===== config.mk =====
export PLATFORM = ihp-sg13g2
export DESIGN_NAME = veri5_eth_pkt_arb
export DESIGN_NICKNAME = d
export VERILOG_FILES = /design/src/rtl/veri5_eth_arb_pkg.sv /design/src/rtl/veri5_eth_rr_picker.sv /design/src/rtl/veri5_eth_pkt_arb.sv
export SDC_FILE = /design/constraint.sdc
export NUM_CORES = 1
export LEC_CHECK = 0
export BUFFER_PORTS_ARGS = -buffer_cell sg13g2_buf_2
export CAP_MARGIN = 20
export CORE_AREA = 25 25 88 91
export DETAILED_ROUTE_END_ITERATION = 10
export DIE_AREA = 0 0 113 116
export PLACE_DENSITY = 0.74
export SETUP_SLACK_MARGIN = 0.1
export SKIP_LAST_GASP = 1
export SYNTH_ARGS = -nofsm -noshare
export SYNTH_HDL_FRONTEND = slang
export SYNTH_SLANG_ARGS = --single-unit

===== constraint.sdc =====
create_clock -name clk -period 1.2 [get_ports clk]
set_clock_uncertainty 0.2 [all_clocks]
set_input_delay 0.36 -clock clk [delete_from_list [all_inputs] [get_ports clk]]
set_output_delay 0.36 -clock clk [all_outputs]
set_load 0.03 [all_outputs]

===== src/rtl/veri5_eth_arb_pkg.sv =====
// rtl/veri5_eth_arb_pkg.sv - shared types and constants for the veri5 eth packet arbiters
package veri5_eth_arb_pkg;

    typedef enum logic {
        ARB_IDLE = 1'b0,
        ARB_BUSY = 1'b1
    } arb_state_t;

    localparam int BYTE_W  = 8;
    localparam int COUNT_W = 16;

endpackage


===== src/rtl/veri5_eth_rr_picker.sv =====
// rtl/veri5_eth_rr_picker.sv - combinational round-robin picker starting after last_id
module veri5_eth_rr_picker #(
    parameter int NUM_PORTS = 4,
    parameter int ID_W      = $clog2(NUM_PORTS)
) (
    input  logic [NUM_PORTS-1:0] req,
    input  logic [ID_W-1:0]      last_id,
    output logic                 pick_vld,
    output logic [ID_W-1:0]      pick_id
);

    // Scan from farthest to nearest so the nearest requester after last_id wins
    always_comb begin
        pick_vld = 1'b0;
        pick_id  = '0;
        for (int i = NUM_PORTS; i >= 1; i--) begin
            logic [ID_W-1:0] cand;
            cand = ID_W'((int'(last_id) + i) % NUM_PORTS);
            if (req[cand]) begin
                pick_vld = 1'b1;
                pick_id  = cand;
            end
        end
    end

endmodule


===== src/rtl/veri5_eth_pkt_arb.sv =====
// rtl/veri5_eth_pkt_arb.sv - packet-granular round-robin merge of eth byte streams (option: VERI5_ETH_PKT_ARB_STATS_EN)
module veri5_eth_pkt_arb
    import veri5_eth_arb_pkg::*;
#(
    parameter int NUM_PORTS = 4,
    parameter int ID_W      = $clog2(NUM_PORTS)
) (
    input  logic                        clk,
    input  logic                        rst,
    input  logic [NUM_PORTS*BYTE_W-1:0] in_data,
    input  logic [NUM_PORTS-1:0]        in_sop,
    input  logic [NUM_PORTS-1:0]        in_eop,
    input  logic [NUM_PORTS-1:0]        in_srdy,
    output logic [NUM_PORTS-1:0]        in_drdy,
    output logic [BYTE_W-1:0]           out_data,
    output logic                        out_sop,
    output logic                        out_eop,
    output logic                        out_srdy,
    input  logic                        out_drdy,
    output logic                        grant_vld,
    output logic [ID_W-1:0]             grant_id,
    output logic                        err_sop
`ifdef VERI5_ETH_PKT_ARB_STATS_EN
    ,
    output logic [NUM_PORTS*COUNT_W-1:0] pkt_cnt
`endif
);

    arb_state_t      state;
    arb_state_t      next_state;
    logic [ID_W-1:0] last_id;
    logic            first_beat;
    logic            pick_vld;
    logic [ID_W-1:0] pick_id;
    logic            xfer;

    veri5_eth_rr_picker #(
        .NUM_PORTS(NUM_PORTS),
        .ID_W     (ID_W)
    ) u_picker (
        .req     (in_srdy & in_sop),
        .last_id (last_id),
        .pick_vld(pick_vld),
        .pick_id (pick_id)
    );

    assign grant_vld = (state == ARB_BUSY);
    assign xfer      = out_srdy && out_drdy;

    // Next state plus the passthrough mux; everything is quiet while idle
    always_comb begin
        next_state = state;
        in_drdy    = '0;
        out_data   = '0;
        out_sop    = 1'b0;
        out_eop    = 1'b0;
        out_srdy   = 1'b0;
        case (state)
            ARB_IDLE: begin
                if (pick_vld) begin
                    next_state = ARB_BUSY;
                end
            end
            ARB_BUSY: begin
                for (int i = 0; i < NUM_PORTS; i++) begin
                    if (grant_id == ID_W'(i)) begin
                        out_data   = in_data[i*BYTE_W +: BYTE_W];
                        out_sop    = in_sop[i];
                        out_eop    = in_eop[i];
                        out_srdy   = in_srdy[i];
                        in_drdy[i] = out_drdy;
                    end
                end
                if (out_srdy && out_drdy && out_eop) begin
                    next_state = ARB_IDLE;
                end
            end
            default: next_state = ARB_IDLE;
        endcase
    end

    // Grant bookkeeping: latch the pick, flag stray sops, remember the last winner on eop
    always_ff @(posedge clk) begin
        if (rst) begin
            state      <= ARB_IDLE;
            grant_id   <= '0;
            last_id    <= ID_W'(NUM_PORTS - 1);
            first_beat <= 1'b0;
            err_sop    <= 1'b0;
        end else begin
            state <= next_state;
            if (state == ARB_IDLE && pick_vld) begin
                grant_id   <= pick_id;
                first_beat <= 1'b1;
            end
            if (state == ARB_BUSY && xfer) begin
                first_beat <= 1'b0;
                if (out_sop && !first_beat) begin
                    err_sop <= 1'b1;
                end
                if (out_eop) begin
                    last_id <= grant_id;
                end
            end
        end
    end

`ifdef VERI5_ETH_PKT_ARB_STATS_EN
    logic [COUNT_W-1:0] cnt_q [NUM_PORTS];

    // Count completed packets per port; counters wrap naturally
    always_ff @(posedge clk) begin
        if (rst) begin
            for (int i = 0; i < NUM_PORTS; i++) begin
                cnt_q[i] <= '0;
            end
        end else if (state == ARB_BUSY && xfer && out_eop) begin
            for (int i = 0; i < NUM_PORTS; i++) begin
                if (grant_id == ID_W'(i)) begin
                    cnt_q[i] <= cnt_q[i] + 1'b1;
                end
            end
        end
    end

    for (genvar g = 0; g < NUM_PORTS; g++) begin : g_cnt
        assign pkt_cnt[g*COUNT_W +: COUNT_W] = cnt_q[g];
    end
`endif

endmodule


===== ihp-sg13g2_excerpts/config.mk =====
# From ihp-sg13g2/config.mk (excerpt)
# The design's config.mk overrides what is set with ?=.
export DONT_USE_CELLS += \
sg13g2_lgcp_1 \
sg13g2_sighold \
sg13g2_slgcp_1 \
sg13g2_dfrbp_2
export CORE_MARGIN ?= 17.5
export PLACE_DENSITY ?= 0.65
export MIN_ROUTING_LAYER    ?= Metal2
export MAX_ROUTING_LAYER    ?= Metal5

===== ihp-sg13g2_excerpts/tech.lef =====
# From ihp-sg13g2/lef/sg13g2_tech.lef (excerpt)
LAYER Metal1
  TYPE ROUTING ;
  DIRECTION HORIZONTAL ;
  PITCH 0.42 ;
  WIDTH 0.16 ;
END Metal1
LAYER Metal2
  TYPE ROUTING ;
  DIRECTION VERTICAL ;
  PITCH 0.48 ;
  WIDTH 0.20 ;
END Metal2
LAYER Metal3
  TYPE ROUTING ;
  DIRECTION HORIZONTAL ;
  PITCH 0.42 ;
  WIDTH 0.20 ;
END Metal3
LAYER Metal4
  TYPE ROUTING ;
  DIRECTION VERTICAL ;
  PITCH 0.48 ;
  WIDTH 0.20 ;
END Metal4
LAYER Metal5
  TYPE ROUTING ;
  DIRECTION HORIZONTAL ;
  PITCH 0.42 ;
  WIDTH 0.20 ;
END Metal5
# From ihp-sg13g2/lef/sg13g2_stdcell.lef (excerpt)
SITE CoreSite
  CLASS CORE ;
  SIZE 0.48 BY 3.78 ;
END CoreSite

===== ihp-sg13g2_excerpts/setRC.tcl =====
# From ihp-sg13g2/setRC.tcl (excerpt)
# Resistance in kohm and capacitance in pF, per um of wire. Final timing uses extracted values instead.
set_layer_rc -layer Metal2 -resistance 2.53519E-03 -capacitance 1.69121E-04
set_layer_rc -layer Metal3 -resistance 1.54329E-03 -capacitance 1.82832E-04
set_layer_rc -layer Metal4 -resistance 6.31424E-04 -capacitance 1.66454E-04
set_layer_rc -layer Metal5 -resistance 6.84051E-04 -capacitance 8.57431E-05
set_wire_rc -signal -resistance 2.07259E-03 -capacitance 1.73072E-04
set_wire_rc -clock -resistance 2.48603E-03 -capacitance 1.44812E-04

===== ihp-sg13g2_excerpts/cells.lib =====
/* An excerpt, not the whole library; the values are those that the flow read. It holds, for a
   selection of cell families, the type with the most instances after synthesis of the first run.
   Some cells of the worst setup path after synthesis of the first run are included. Some of that
   path's arcs have their delay table, with only the index points near the path's slews and loads.
   The other tables are samples, cut to their first index points. Everything else is left out. */
/* ihp-sg13g2/lib/sg13g2_stdcell_typ_1p20V_25C.lib */
library (sg13g2_stdcell_typ_1p20V_25C) {
  delay_model : table_lookup;
  capacitive_load_unit (1,pf);
  leakage_power_unit : "1pW";
  time_unit : "1ns";
  voltage_unit : "1V";
  input_threshold_pct_fall : 50;
  input_threshold_pct_rise : 50;
  nom_temperature : 25;
  nom_voltage : 1.2;
  output_threshold_pct_fall : 50;
  output_threshold_pct_rise : 50;
  slew_lower_threshold_pct_fall : 20;
  slew_lower_threshold_pct_rise : 20;
  slew_upper_threshold_pct_fall : 80;
  slew_upper_threshold_pct_rise : 80;
  operating_conditions (sg13g2_stdcell_typ_1p20V_25C) {
    process : 1;
    temperature : 25;
    voltage : 1.2;
  }
  power_lut_template (POWER_7x7ds1) {
    variable_1 : input_transition_time;
    variable_2 : total_output_net_capacitance;
  }
  lu_table_template (TIMING_DELAY_7x7ds1) {
    variable_1 : input_net_transition;
    variable_2 : total_output_net_capacitance;
  }
  cell (sg13g2_and2_1) {
    area : 9.072;
    cell_leakage_power : 137.61;
    pin (X) {
      direction : "output";
      function : "(A*B)";
      max_capacitance : 0.3;
    }
    pin (A) {
      direction : "input";
      capacitance : 0.00254256;
    }
    pin (B) {
      direction : "input";
      capacitance : 0.00253612;
    }
  }
  cell (sg13g2_buf_4) {
    area : 14.5152;
    pin (X) {
      direction : "output";
      function : "A";
      max_capacitance : 1.2;
      timing () {
        related_pin : "A";
        timing_sense : positive_unate;
        timing_type : combinational;
        cell_rise (TIMING_DELAY_7x7ds1) {
          index_1 ("0.0966, 0.174");
          index_2 ("0.001, 0.0936");
          values ( \
            "0.112562, 0.189354", \
            "0.142069, 0.221334" \
          );
        }
      }
    }
    pin (A) {
      direction : "input";
      capacitance : 0.00370215;
    }
  }
  cell (sg13g2_buf_8) {
    area : 23.5872;
    pin (X) {
      direction : "output";
      function : "A";
      max_capacitance : 2.4;
      timing () {
        related_pin : "A";
        timing_sense : positive_unate;
        timing_type : combinational;
        cell_rise (TIMING_DELAY_7x7ds1) {
          index_1 ("0.0186, 0.0966, 0.174");
          index_2 ("0.001, 0.1872, 0.312");
          values ( \
            "0.0558704, 0.128711, 0.172578", \
            "0.0936785, 0.167695, 0.211413", \
            "0.118276, 0.194256, 0.23788" \
          );
        }
      }
    }
    pin (A) {
      direction : "input";
      capacitance : 0.00856578;
    }
  }
  cell (sg13g2_dfrbpq_1) {
    area : 48.9888;
    cell_leakage_power : 510.516;
    pin (Q) {
      direction : "output";
      function : "IQ";
      max_capacitance : 0.3;
      timing () {
        related_pin : "CLK";
        timing_sense : non_unate;
        timing_type : rising_edge;
        cell_rise (TIMING_DELAY_7x7ds1) {
          index_1 ("0.0186, 0.0966, 0.174");
          index_2 ("0.0234, 0.039");
          values ( \
            "0.221556, 0.264872", \
            "0.259702, 0.303134", \
            "0.28525, 0.328671" \
          );
        }
      }
    }
    pin (CLK) {
      direction : "input";
      capacitance : 0.00276968;
    }
    pin (D) {
      direction : "input";
      capacitance : 0.00141962;
    }
    pin (RESET_B) {
      direction : "input";
      capacitance : 0.00508666;
    }
    ff (IQ,IQN) {
      clear : "RESET_B'";
      clocked_on : "CLK";
      next_state : "D";
    }
  }
  cell (sg13g2_inv_1) {
    area : 5.4432;
    pin (Y) {
      direction : "output";
      function : "!(A)";
      max_capacitance : 0.3;
      timing () {
        related_pin : "A";
        timing_sense : negative_unate;
        timing_type : combinational;
        cell_fall (TIMING_DELAY_7x7ds1) {
          index_1 ("0.0186, 0.0966, 0.174");
          index_2 ("0.001, 0.0234, 0.039");
          values ( \
            "0.0198838, 0.0721482, 0.106608", \
            "0.0396842, 0.11785, 0.155482", \
            "0.0504068, 0.151895, 0.196172" \
          );
        }
      }
    }
    pin (A) {
      direction : "input";
      capacitance : 0.00286745;
    }
  }
  cell (sg13g2_mux4_1) {
    area : 38.1024;
    cell_leakage_power : 464.975;
    pin (X) {
      direction : "output";
      function : "(A0*(!S0*!S1))+(A1*(S0*!S1))+(A2*(!S0*S1))+(A3*(S0*S1))";
      max_capacitance : 0.3;
      internal_power () {
        related_pin : "S1";
        rise_power (POWER_7x7ds1) {
          index_1 ("0.0186, 0.0966");
          index_2 ("0.001, 0.0234, 0.039");
          values ( \
            "0.00743647, 0.00773567, 0.00778137", \
            "0.00772987, 0.00809227, 0.00811607" \
          );
        }
      }
    }
    pin (A0) {
      direction : "input";
      capacitance : 0.0027824;
    }
    pin (A1) {
      direction : "input";
      capacitance : 0.00275974;
    }
    pin (A2) {
      direction : "input";
      capacitance : 0.00278105;
    }
    pin (A3) {
      direction : "input";
      capacitance : 0.00284281;
    }
    pin (S0) {
      direction : "input";
      capacitance : 0.00824878;
    }
    pin (S1) {
      direction : "input";
      capacitance : 0.00501805;
    }
  }
  cell (sg13g2_nor3_1) {
    area : 9.072;
    pin (Y) {
      direction : "output";
      function : "!(A+B+C)";
      max_capacitance : 0.3;
      timing () {
        related_pin : "B";
        timing_sense : negative_unate;
        timing_type : combinational;
        cell_rise (TIMING_DELAY_7x7ds1) {
          index_1 ("0.0186, 0.0966");
          index_2 ("0.0234, 0.039");
          values ( \
            "0.270165, 0.406929", \
            "0.298894, 0.436026" \
          );
        }
      }
    }
    pin (A) {
      direction : "input";
      capacitance : 0.00301098;
    }
    pin (B) {
      direction : "input";
      capacitance : 0.00302226;
    }
    pin (C) {
      direction : "input";
      capacitance : 0.00289876;
    }
  }
}

# Yosys cells after proc, flatten, opt, wreduce, memory -nomap -nowiden
# Cells that the tools add are included.
# totals
elab_cells	75
output_inout_bits	19
inputBits	47
register_bits	7
# classes
addsub	4
n_eq_ne	3
muxes	46
n_bitwise	2
n_lt_le_gt_ge	4
reduce_logical	11
# op_table
op	n
$mux 8	5
$mux 1	31
$lt 2x3->1 const B	4
$bmux 1 s2	4
$mux 2	4
$logic_and 1x1->1	6
$add 2x1->2 const B	2
$add 2x2->2 const B	2
$and 4x4->4	1
$eq 2x2->1 const B	2
$mux 4	1
$reduce_and 2->1	2
$eq 2x1->1 const B	1
$logic_not 2->1	1
$pmux 1 s2	1
$reduce_or 2->1	1
$logic_not 1->1	1
$not 1->1	1

# Depth between registers and ports, before layout
# Gate-level depths: netlist of the first run.
# logic_depth
word_depth	10
mapped_depth	5

# Hierarchy
# A second synthesis of the first run with hierarchy kept.
# unflattened
cells_unflattened	97
hier_area_um2	1493.2
# modules_own_cells
mod	area_each_um2	cells_each	seq_area_each_um2	n_inst
veri5_eth_pkt_arb	1351.7	82	342.9	1
veri5_eth_rr_picker	141.5	15	0.0	1

# Worst setup path before layout of the first run
# No wires, ideal clock.
# synth_timing
path_kind	register to output
startpoint	register grant_id[1]
endpoint	output in_drdy[2]
stages_incl_launch_ff	5
arrival_ns	0.897
path_slack_ns	-0.257
cell_sequence	dfrbpq_1 -> buf_4 -> buf_8 -> inv_1 -> nor3_1
# synth_via
elab_chain_len	3
# synth_lines
element	line_no	source
from (decl)	veri5_eth_pkt_arb.sv:21	output logic [ID_W-1:0] grant_id,
from (signal assigned)	veri5_eth_pkt_arb.sv:93	grant_id <= pick_id;
$eq 2x2->1	veri5_eth_pkt_arb.sv:66	if (grant_id == ID_W'(i)) begin
$mux 1	veri5_eth_pkt_arb.sv:66	
$mux 4	veri5_eth_pkt_arb.sv:58	case (state)
to (decl)	veri5_eth_pkt_arb.sv:14	output logic [NUM_PORTS-1:0] in_drdy,
# Every way passes these cells.

# Final worst setup path of the first run
# layout_timing
startpoint	register grant_id[0]
endpoint	output in_drdy[0]
# layout_via
elab_chain_len	3
# layout_lines
element	line_no
$logic_not 2->1	veri5_eth_pkt_arb.sv:66
$mux 1	veri5_eth_pkt_arb.sv:66
$mux 4	veri5_eth_pkt_arb.sv:58
# Every way passes these cells.

# The excerpt's cells in the synthesized netlist of the first run
# synth_cells_by_type
cell	n	area_um2
and2_1	13	117.9
mux4_1	11	419.1
dfrbpq_1	7	342.9
inv_1	5	27.2
nor3_1	4	36.3
buf_8	3	70.8
buf_4	1	14.5
types not in the excerpt (15)	41	420.8
all cells	85	1449.6

# Cell delays on the worst setup path before layout of the first run
# No wires, ideal clock.
# synth_path_start
path_kind	register to output
launch_clock_arrival_ns	0.0000
# synth_path_arcs
cell	pins	edge_in_out	input_transition_ns	load_pF	cell_delay_ns	t_out_ns
dfrbpq_1	CLK -> Q	rise -> rise	0.0000	0.0339	0.2415	0.2415
buf_4	A -> X	rise -> rise	0.1450	0.0534	0.1754	0.4168
buf_8	A -> X	rise -> rise	0.0724	0.0642	0.1070	0.5238
inv_1	A -> Y	rise -> fall	0.0469	0.0061	0.0411	0.5649
nor3_1	B -> Y	fall -> rise	0.0304	0.0300	0.3324	0.8973
# synth_path_end
arrival_ns	0.8973
t_required_ns	0.6400
path_slack_ns	-0.2573

==> metrics.txt, run 1 <==
Clock Latency Late Sink 0.16 ns; hold path endpoint err_sop; Layout area overhead 104%; Reg2Reg Launch Point grant_id[1]; die area 0.0131 mm²; failing checks setup timing; Final Cycle Share 121%; Worst Setup Start Kind register; Leak 106 nW; vias in the first global route 1065; Clk pin slew, worst setup/hold paths 0.05 ns; reg2reg setup slack -0.14 ns; CP endpoint kind output port; R2R cell count 9; Power Dens Cells 335 mW/mm²; 1st-pass router iterations 4; Ports 66; worst rel slew slack 92.4%; share of layout cells above drive strength 1 56.1%; fin cells 196; WP data required 0.64 ns; core box area 0.00401 mm²; diodes inserted 0; combinational share of power 53.9%; Synth Cell Area 0.00145 mm²; Int Power 715 µW; CTS Buffer Depth 2; WL/cell 31.0 µm; gpl congestion 0.604; DR vias/cell 5.62; # setup viols final 21; Taps Inserted 0; yosys warns 1; MaxCap Viol Count 0; initial antenna violation count 0; drc violations 0; number of DRC markers after the initial detailed-route iteration 55; placed cells 173; Max rail drop VDD 7.10 mV; register area share after synthesis 23.7%; port bufs 65; Crit Path Class register to output port; row cnt 17; run status finished with violations; area of the multi-input gates 0.00101 mm²; CP Max Fanout 7; Clk pwr share 11.1%; highest clock rate 688 MHz; crit path DAT 0.89 ns; initial core utilization 36.2%; TritonCTS clock tree done; RSZ-0062 raised after global routing yes; max-fanout violation count 0; Synth cell types 22; htree depth 1; Hold WS 0.136 ns; largest net degree at the start of global routing 9; Sw Pwr 275 µW; Tot Pwr 989 µW; Total GRT Usage 5.97%; HPWL after detailed placement 4560 µm; nets 244; Setup WS post-layout -0.254 ns; RR Endpoint grant_vld; Fillers 174; share of power burned in registers 35.0%; crit path from grant_id[0]; Reg area 348 µm²; antenna viol nets, final 0; Congestion Overflow GR 0; die width 113 µm; Max Slew Vio Count 0; Clock Tree Root buf_2; hold path cells 2; clock sinks 7; Cells after Synth 85; Worst Tran Pin Value 0.189 ns; vias post-DR 1102; hold_sp err_sop; total CTS buffers 3; HP Class register to register; Avg Cell Area, Syn 17.1 µm²; #FFs+latches synth 7; Setup TNS -4.15 ns; fin util 73.7%; Sw Share 27.7%; global-route wire length before repair 8270 µm; fin crit period 1.45 ns; Final Hold Vio Count 0; die height 116 µm; DRT Wirelength 6070 µm
-- metal layers --
layer,up-vias,wire [µm],track usage (%),part of all wire (%)
Metal5,-,0,0,0
Metal4,0,185,0.105,3.0
Metal3,35,2150,7.14,35
Metal2,516,3740,17.8,62
Metal1,551,-,-,-
-- through the flow --
stage | cell area, µm² | setup WS [ns]
floorplan | 1600 | -0.107
global placement | 2200 | -0.190
detailed placement | 2200 | -0.195
CTS | 2720 | -0.244
global route | 2960 | -0.303
finish | 2960 | -0.254
-- cells in the mapped netlist --
master / n / area [µm²]
buf_8: 3 / 70.8
or4_1: 1 / 14.5
nand2_1: 5 / 36.3
buf_1: 1 / 7.26
nor2_1: 4 / 29.0
a221oi_1: 2 / 29.0
mux4_1: 11 / 419
buf_16: 1 / 45.4
o21ai_1: 7 / 63.5
and4_2: 1 / 16.3
nor3_1: 4 / 36.3
inv_1: 5 / 27.2
nand3_1: 4 / 36.3
dfrbpq_1: 7 / 343
a21oi_1: 6 / 54.4
nand3b_1: 1 / 12.7
nor2b_1: 3 / 27.2
buf_4: 1 / 14.5
nand2b_1: 1 / 9.07
tiehi: 1 / 7.26
and2_1: 13 / 118
a22oi_1: 3 / 32.5
-- placed cells by master, fill, tap and decap left out --
cell,synthesis,layout
buf_1,1,26
or4_1,1,1
dfrbpq_2,0,3
nor3_2,0,2
nor3_1,4,2
nor2_2,0,4
nand3_1,4,4
buf_2,0,51
buf_16,1,4
nand2b_1,1,1
a22oi_1,3,3
and2_1,13,2
nand3b_1,1,1
o21ai_1,7,7
a221oi_1,2,2
dfrbpq_1,7,4
nand2_1,5,4
and4_2,1,1
nand2_2,0,1
a21oi_2,0,3
tiehi,1,7
a21oi_1,6,3
and2_2,0,11
buf_8,3,29
nor2b_2,0,1
inv_1,5,6
nor2b_1,3,2
mux4_1,11,11
-- worst max-delay path: stages, from the launching register on --
cell      delay, ns
dfrbpq_2       0.25
buf_8          0.11
buf_1          0.08
buf_8          0.08
nor3_2         0.10
buf_8          0.11
-- final cells by class --
| class | count | share of cell area [%] |
|---|---|---|
| clock buffers | 3 | 0.921 |
| clock inverters | 1 | 0.184 |
| inverters | 5 | 0.921 |
| multi-input cells | 66 | 34.1 |
| flip-flops and latches | 7 | 11.8 |
| tie cells | 7 | 1.72 |
| repair buffers | 107 | 50.4 |
-- worst max path at each step --
stage / end / slack (ns)
finish: in_drdy[0] / -0.25
global route: in_drdy[3] / -0.30
CTS: out_srdy / -0.24
detailed placement: out_srdy / -0.19
global placement: out_srdy / -0.19
floorplan: out_data[2] / -0.11
-- registers in the layout, indices dropped and copies added (netlist names) --
name        count
err_sop         1
first_beat      1
grant_id        2
grant_vld       1
last_id         2
-- cell families (layout without fill, tap and decap cells) --
kind of cell | after synthesis | in the layout | share of synthesized area, %
compound gates | 18 | 18 | 12.4
buf+inv | 11 | 116 | 11.4
flops | 7 | 7 | 23.7
mux | 11 | 11 | 28.9
other cells | 1 | 7 | 0.501
simple gates | 37 | 37 | 23.2
-- what timing repair did --
action	4_1_cts	5_1_grt
resized for setup	55	16
pin swaps	12	11
cloned	0	0
hold buffers	0	0
setup buffers	11	8
setup endpoints to repair	25	25
-- power groups by stage --
stage / Combinational, mW / Sequential, mW / Clock (mW)
after floorplan: 0.245 / 0.349 / 0
after global routing: 0.558 / 0.347 / 0.124
final: 0.533 / 0.346 / 0.110
after CTS: 0.472 / 0.345 / 0.112
after global placement: 0.343 / 0.347 / 0
after detailed placement: 0.350 / 0.348 / 0
Power figures use the tool's default switching activity.
==> inputs of run 2 (changes only) <==
- CTS_BUF_LIST: default -> sg13g2_buf_4 sg13g2_buf_8
==> run 2 against run 1 <==
Against the previous run: the run still ends with setup timing unresolved; maximum frequency up 0.37%; hold slack got worse by 0.035 ns; power grew 2.8%; count of clock-buffer cells in the layout stayed put; cell area is 0.68% lower; setup slack improved by 0.0054 ns; sequential share of layout area rose by 0.080 points; combinational power fell by 2%; clock power rose by 33%; first-iteration DRC count up 3.6%; cell count shrank 0.51%; critical path depth down 2; highest routed layer unchanged.
==> metrics.txt, run 2 (synthesized netlist as in run 1, its figures left out) <==
Max rail drop VDD 4.65 mV (-34%); Worst Setup Start Kind register; Tot Pwr 1.02 mW (+2.8%); DR vias/cell 5.49 (-2.4%); Sw Pwr 266 µW (-3.0%); diodes inserted 0 (unchanged); row cnt 17 (unchanged); Largest regs grant_id (2), last_id (2); Worst Tran Pin Value 0.175 ns (-0.0149 ns); Fillers 174 (unchanged); worst rel slew slack 93.0% (+0.59 points); core box area 0.00401 mm² (unchanged); total CTS buffers 3 (unchanged); vias post-DR 1070 (-2.9%); die height 116 µm (unchanged); Layout area overhead 103%; run status finished with violations; gpl congestion 0.604 (unchanged); Hold Buf Count CTS 0 (unchanged); CTS Buffer Depth 2 (unchanged); die width 113 µm (unchanged); Total GRT Usage 5.63% (-0.34 points); combinational share of power 51.6% (-2.3 points); Worst path max stage delay 0.27 ns (+0.02 ns); RSZ-0062 raised after global routing yes; TritonCTS clock tree done; Crit Path Class register to output port; Clock Latency Late Sink 0.16 ns (about the same); highest clock rate 690 MHz (+0.37%); HPWL after detailed placement 4560 µm (unchanged); clock sinks 7 (unchanged); critical path cell sequence mux4_1, and2_2, buf_8; final instance area 0.00294 mm² (-0.68%); htree depth 1 (unchanged); fin crit period 1.45 ns (-0.00535 ns); fin cells 195 (-0.51%); Max stage delay cell, worst path dfrbpq_2; Clock Tree Root buf_4; global-route wire length before repair 7920 µm (-4.3%); # setup viols final 21 (unchanged); Sw Share 26.2% (-1.6 points); port bufs 65 (unchanged); Taps Inserted 0 (unchanged); Metal3 GRT Util 6.97% (-0.17 points); Final Hold Vio Count 0 (unchanged); HP Class register to register; drc violations 0 (unchanged); initial core utilization 36.2% (unchanged); delay-heaviest family, CP flip-flops; Power Dens Cells 346 mW/mm² (+3.5%); CP endpoint kind output port; crit path DAT 0.89 ns (about the same); vias in the first global route 1047 (-1.7%); Cell Area, Placed 0.00220 mm² (unchanged); Clk pwr share 14.4% (+3.3 points); placed cells 173 (unchanged); die area 0.0131 mm² (unchanged); share of power burned in registers 34.1% (-0.9 points); nets 243 (-0.41%); pre-CTS setup slack -0.195 ns (unchanged); Clk pin slew, worst setup/hold paths 0.03 ns (-0.02 ns); Int Power 751 µW (+5.0%); Setup TNS -4.14 ns (+0.0111 ns); CP Max Fanout 5 (-2); max-fanout violation count 0 (unchanged); DRT Wirelength 6050 µm (-0.25%); antenna viol nets, final 0 (unchanged); WP data required 0.64 ns (about the same); failing checks setup timing; MaxCap Viol Count 0 (unchanged); grt Metal4 use 0.0703% (-0.035 points); commonest non-fill, non-tap cells in the layout buf_2, buf_8, buf_1, mux4_1, and2_2; 1st-pass router iterations 4 (unchanged); Setup WS post-layout -0.249 ns (+0.00535 ns); Ports 66 (unchanged); Leak 105 nW (-0.48%); WL/cell 31.0 µm (+0.26%); number of DRC markers after the initial detailed-route iteration 57 (+3.6%); commonest non-fill, non-tap cell in the layout buf_2; Bufs and invs on worst path 1 (-3); Congestion Overflow GR 0 (unchanged); most used routing layer Metal2; initial antenna violation count 0 (unchanged); share of layout cells above drive strength 1 56.9% (+0.80 points); Metal2 Use GR 16.5% (-1.3 points); Final Cycle Share 121% (-0.45 points); Max Slew Vio Count 0 (unchanged); largest net degree at the start of global routing 9 (unchanged)
run 2: changes by cell type in the layout (fill, tap and decap cells not counted):
| cell | previous run | this run |
|---|---|---|
| buf_4 | 0 | 3 |
| nor2_1 | 0 | 1 |
| buf_8 | 29 | 32 |
| nor2_2 | 4 | 3 |
| buf_2 | 51 | 49 |
| buf_1 | 26 | 23 |
| buf_16 | 4 | 2 |
run 2: final timing paths:
check,startpoint,to,slack [ns],cells after the start
worst max-delay path,grant_id[0],out_srdy,-0.25,3
worst min-delay path,err_sop,err_sop,0.10,2
worst max register to register,grant_id[1],last_id[0],-0.16,9
worst min register to register,err_sop,err_sop,0.10,2
run 2: through the flow:
stage / hold WS, ns / util (%)
after global placement: 0.0820 / 55.0
final: 0.101 / 73.2
after floorplan: 0.103 / -
after global routing: 0.130 / 73.2
after CTS: 0.106 / 67.3
after detailed placement: 0.0954 / 55.0
run 2: final cells by class:
class | instances | area, µm² | area share, %
clock inverter | 1 | 5.44 | 0.185
sequential | 7 | 348 | 11.9
clock buffer | 3 | 43.5 | 1.48
inverter | 5 | 27.2 | 0.927
timing repair buffer | 106 | 1460 | 49.6
multi-input combinational | 66 | 1000 | 34.2
tie | 7 | 50.8 | 1.73
run 2: power by group through the flow:
stage	logic, mW	registers [mW]	clock network, mW
after floorplan	0.245	0.349	0
after global placement	0.343	0.347	0
after detailed placement	0.350	0.348	0
after CTS	0.466	0.346	0.150
after global routing	0.549	0.348	0.166
final	0.524	0.347	0.146
run 2: timing repair:
item | in CTS | in global routing
pin swaps | 11 | 19
setup endpoints to repair | 25 | 25
setup buffers | 11 | 7
resized for setup | 51 | 20
run 2: metal layers:
layer   share of wire, %  up-vias  routed length [µm]
Metal5                 0        -                   0
Metal4               4.5        0                 273
Metal3                35       37                2110
Metal2                61      483                3670
Metal1                 -      550                   -
run 2: worst register-to-register path: cells and delay by family (launching register included):
family                 cells  stage delay, ns
buffers and inverters      5            0.36
AO/OA/AOI/OAI              2            0.12
multiplexers               1            0.12
flip-flops                 1            0.20
AND/OR/NAND/NOR            1            0.22
==> inputs of run 3 (changes only) <==
- PLACE_DENSITY: 0.74 -> 0.72
==> run 3 against run 2 <==
Against the previous run: the flow still finishes with violations (setup timing); sequential share of layout area increased by 0.10 points; clock power fell by 3%; die area unchanged; routed wire length fell by 3.8%; cell area is 0.87% lower; hold slack worse by 0.011 ns; maximum frequency shrank 1.4%; setup slack got worse by 0.020 ns; sequential power about the same; critical endpoint is now out_data[1].
==> metrics.txt, run 3 (synthesized netlist as in run 1, its figures left out) <==
WP data required 0.64 ns (about the same); nets 241 (-0.82%); Setup WS post-layout -0.269 ns (-0.0200 ns); placed cells 175 (+1.2%); Ports 66 (unchanged); vias in the first global route 1062 (+1.4%); Max rail drop VDD 3.47 mV (-25%); initial antenna violation count 0 (unchanged); combinational share of power 50.9% (-0.7 points); total CTS buffers 3 (unchanged); DRT Wirelength 5820 µm (-3.8%); Crit Path Class register to output port; drc violations 0 (unchanged); routed wl Metal4 170 µm (-38%); die width 113 µm (unchanged); commonest non-fill, non-tap cells in the layout buf_2, buf_8, buf_1, mux4_1, and2_2; initial core utilization 36.2% (unchanged); global-route wire length before repair 8200 µm (+3.5%); wl on Metal2 3770 µm (+2.8%); Sw Pwr 258 µW (-3.2%); Largest regs grant_id (2), last_id (2); RSZ-0062 raised after global routing yes; area of the multi-input gates 0.00100 mm² (-0.18%); Clk pwr share 14.3% (about the same); die height 116 µm (unchanged); Int Power 740 µW (-1.4%); 1st-pass router iterations 4 (unchanged); DR vias/cell 5.44 (-0.95%); Cell Area, Placed 0.00223 mm² (+1.2%); TritonCTS clock tree done; Congestion Overflow GR 0 (unchanged); clock sinks 7 (unchanged); final instance area 0.00291 mm² (-0.87%); Taps Inserted 0 (unchanged); fin cells 193 (-1.0%); # setup viols final 19 (-9.5%); antenna viol nets, final 0 (unchanged); fin util 72.6% (-0.63 points); MaxCap Viol Count 0 (unchanged); commonest non-fill, non-tap cell in the layout buf_2; Total GRT Usage 5.91% (+0.28 points); highest clock rate 681 MHz (-1.4%); Sw Share 25.8% (-0.34 points); failing checks setup timing; fin crit period 1.47 ns (+0.0200 ns); CP Max Fanout 4 (-1); Leak 106 nW (+0.64%); number of DRC markers after the initial detailed-route iteration 83 (+46%); HPWL after detailed placement 4810 µm (+5.4%); Tot Pwr 998 µW (-1.9%); CP endpoint kind output port; HP Class register to register; worst rel slew slack 93.7% (+0.67 points); WL/cell 30.2 µm (-2.8%); share of power burned in registers 34.9% (+0.8 points); Final Cycle Share 122% (+1.7 points); Clk pin slew, worst setup/hold paths 0.03 ns (about the same); largest net degree at the start of global routing 9 (unchanged); Max Slew Vio Count 0 (unchanged); Clock Tree Root buf_4; Metal3 Wirelength 1880 µm (-11%); diodes inserted 0 (unchanged); gpl congestion 0.588 (-2.6%); Clock Latency Late Sink 0.16 ns (about the same); Reg area 348 µm² (unchanged); max-fanout violation count 0 (unchanged); Power Dens Cells 343 mW/mm² (-1.0%); Final Hold Vio Count 0 (unchanged); Worst Tran Pin Value 0.158 ns (-0.0169 ns); port bufs 65 (unchanged); die area 0.0131 mm² (unchanged); vias post-DR 1049 (-2.0%); core box area 0.00401 mm² (unchanged); Hold WS 0.0894 ns (-0.0114 ns); crit path DAT 0.91 ns (+0.02 ns); Worst Setup Start Kind register; htree depth 1 (unchanged); share of layout cells above drive strength 1 57.5% (+0.59 points); Fillers 182 (+4.6%); CTS Buffer Depth 2 (unchanged); row cnt 17 (unchanged); run status finished with violations; Layout area overhead 101%
[run 3: cell count changes in the layout (fill, tap and decap cells not counted), sizes merged]
cell,delta
buf,-2
[run 3: per-stage QoR]
step                TNS [ns]  setup slack (ns)
floorplan             -0.885            -0.107
global placement       -2.87            -0.189
detailed placement     -3.20            -0.192
CTS                    -3.86            -0.281
global route           -5.05            -0.316
finish                 -4.06            -0.269
[run 3: timing repair]
item	CTS	global route
gates resized for setup	52	10
pin swaps	14	6
endpoints found under the setup margin	25	25
setup buffers	10	4
hold buffers	0	0
[run 3: area by class of cell]
type,instances,share of cell area (%)
repair buffers,104,49.2
multi-input cells,66,34.4
inverters,5,0.998
tie cells,7,1.75
clock buffers,3,1.50
flip-flops and latches,7,12.0
clock inverters,1,0.187
[run 3: critical path: stages (launching register included)]
cell and delay (ns):
dfrbpq_2 0.23, buf_2 0.11, mux4_1 0.22, and2_2 0.09, buf_2 0.11
[run 3: power by group through the flow]
stage	clock (mW)	combinational, mW	sequential, mW
2_1_floorplan	0	0.245	0.349
3_3_place_gp	0	0.343	0.351
3_5_place_dp	0	0.354	0.352
4_1_cts	0.145	0.472	0.349
5_1_grt	0.154	0.535	0.351
6_report	0.142	0.508	0.348
[run 3: layer usage]
metal   global-route usage (%)  vias up  share of wire [%]
Metal2                    17.8      473                 65
Metal4                       0        0                2.9
Metal3                    6.97       32                 32
Metal5                       0        -                  0
Metal1                       -      544                  -
[run 3: worst paths after layout]
check	end	slack, ns	start	cells after the start
setup reg to reg	grant_vld	-0.13	grant_id[1]	9
hold / removal	err_sop	0.09	err_sop	2
setup / recovery	out_data[1]	-0.27	grant_id[1]	4
hold reg to reg	err_sop	0.09	err_sop	2
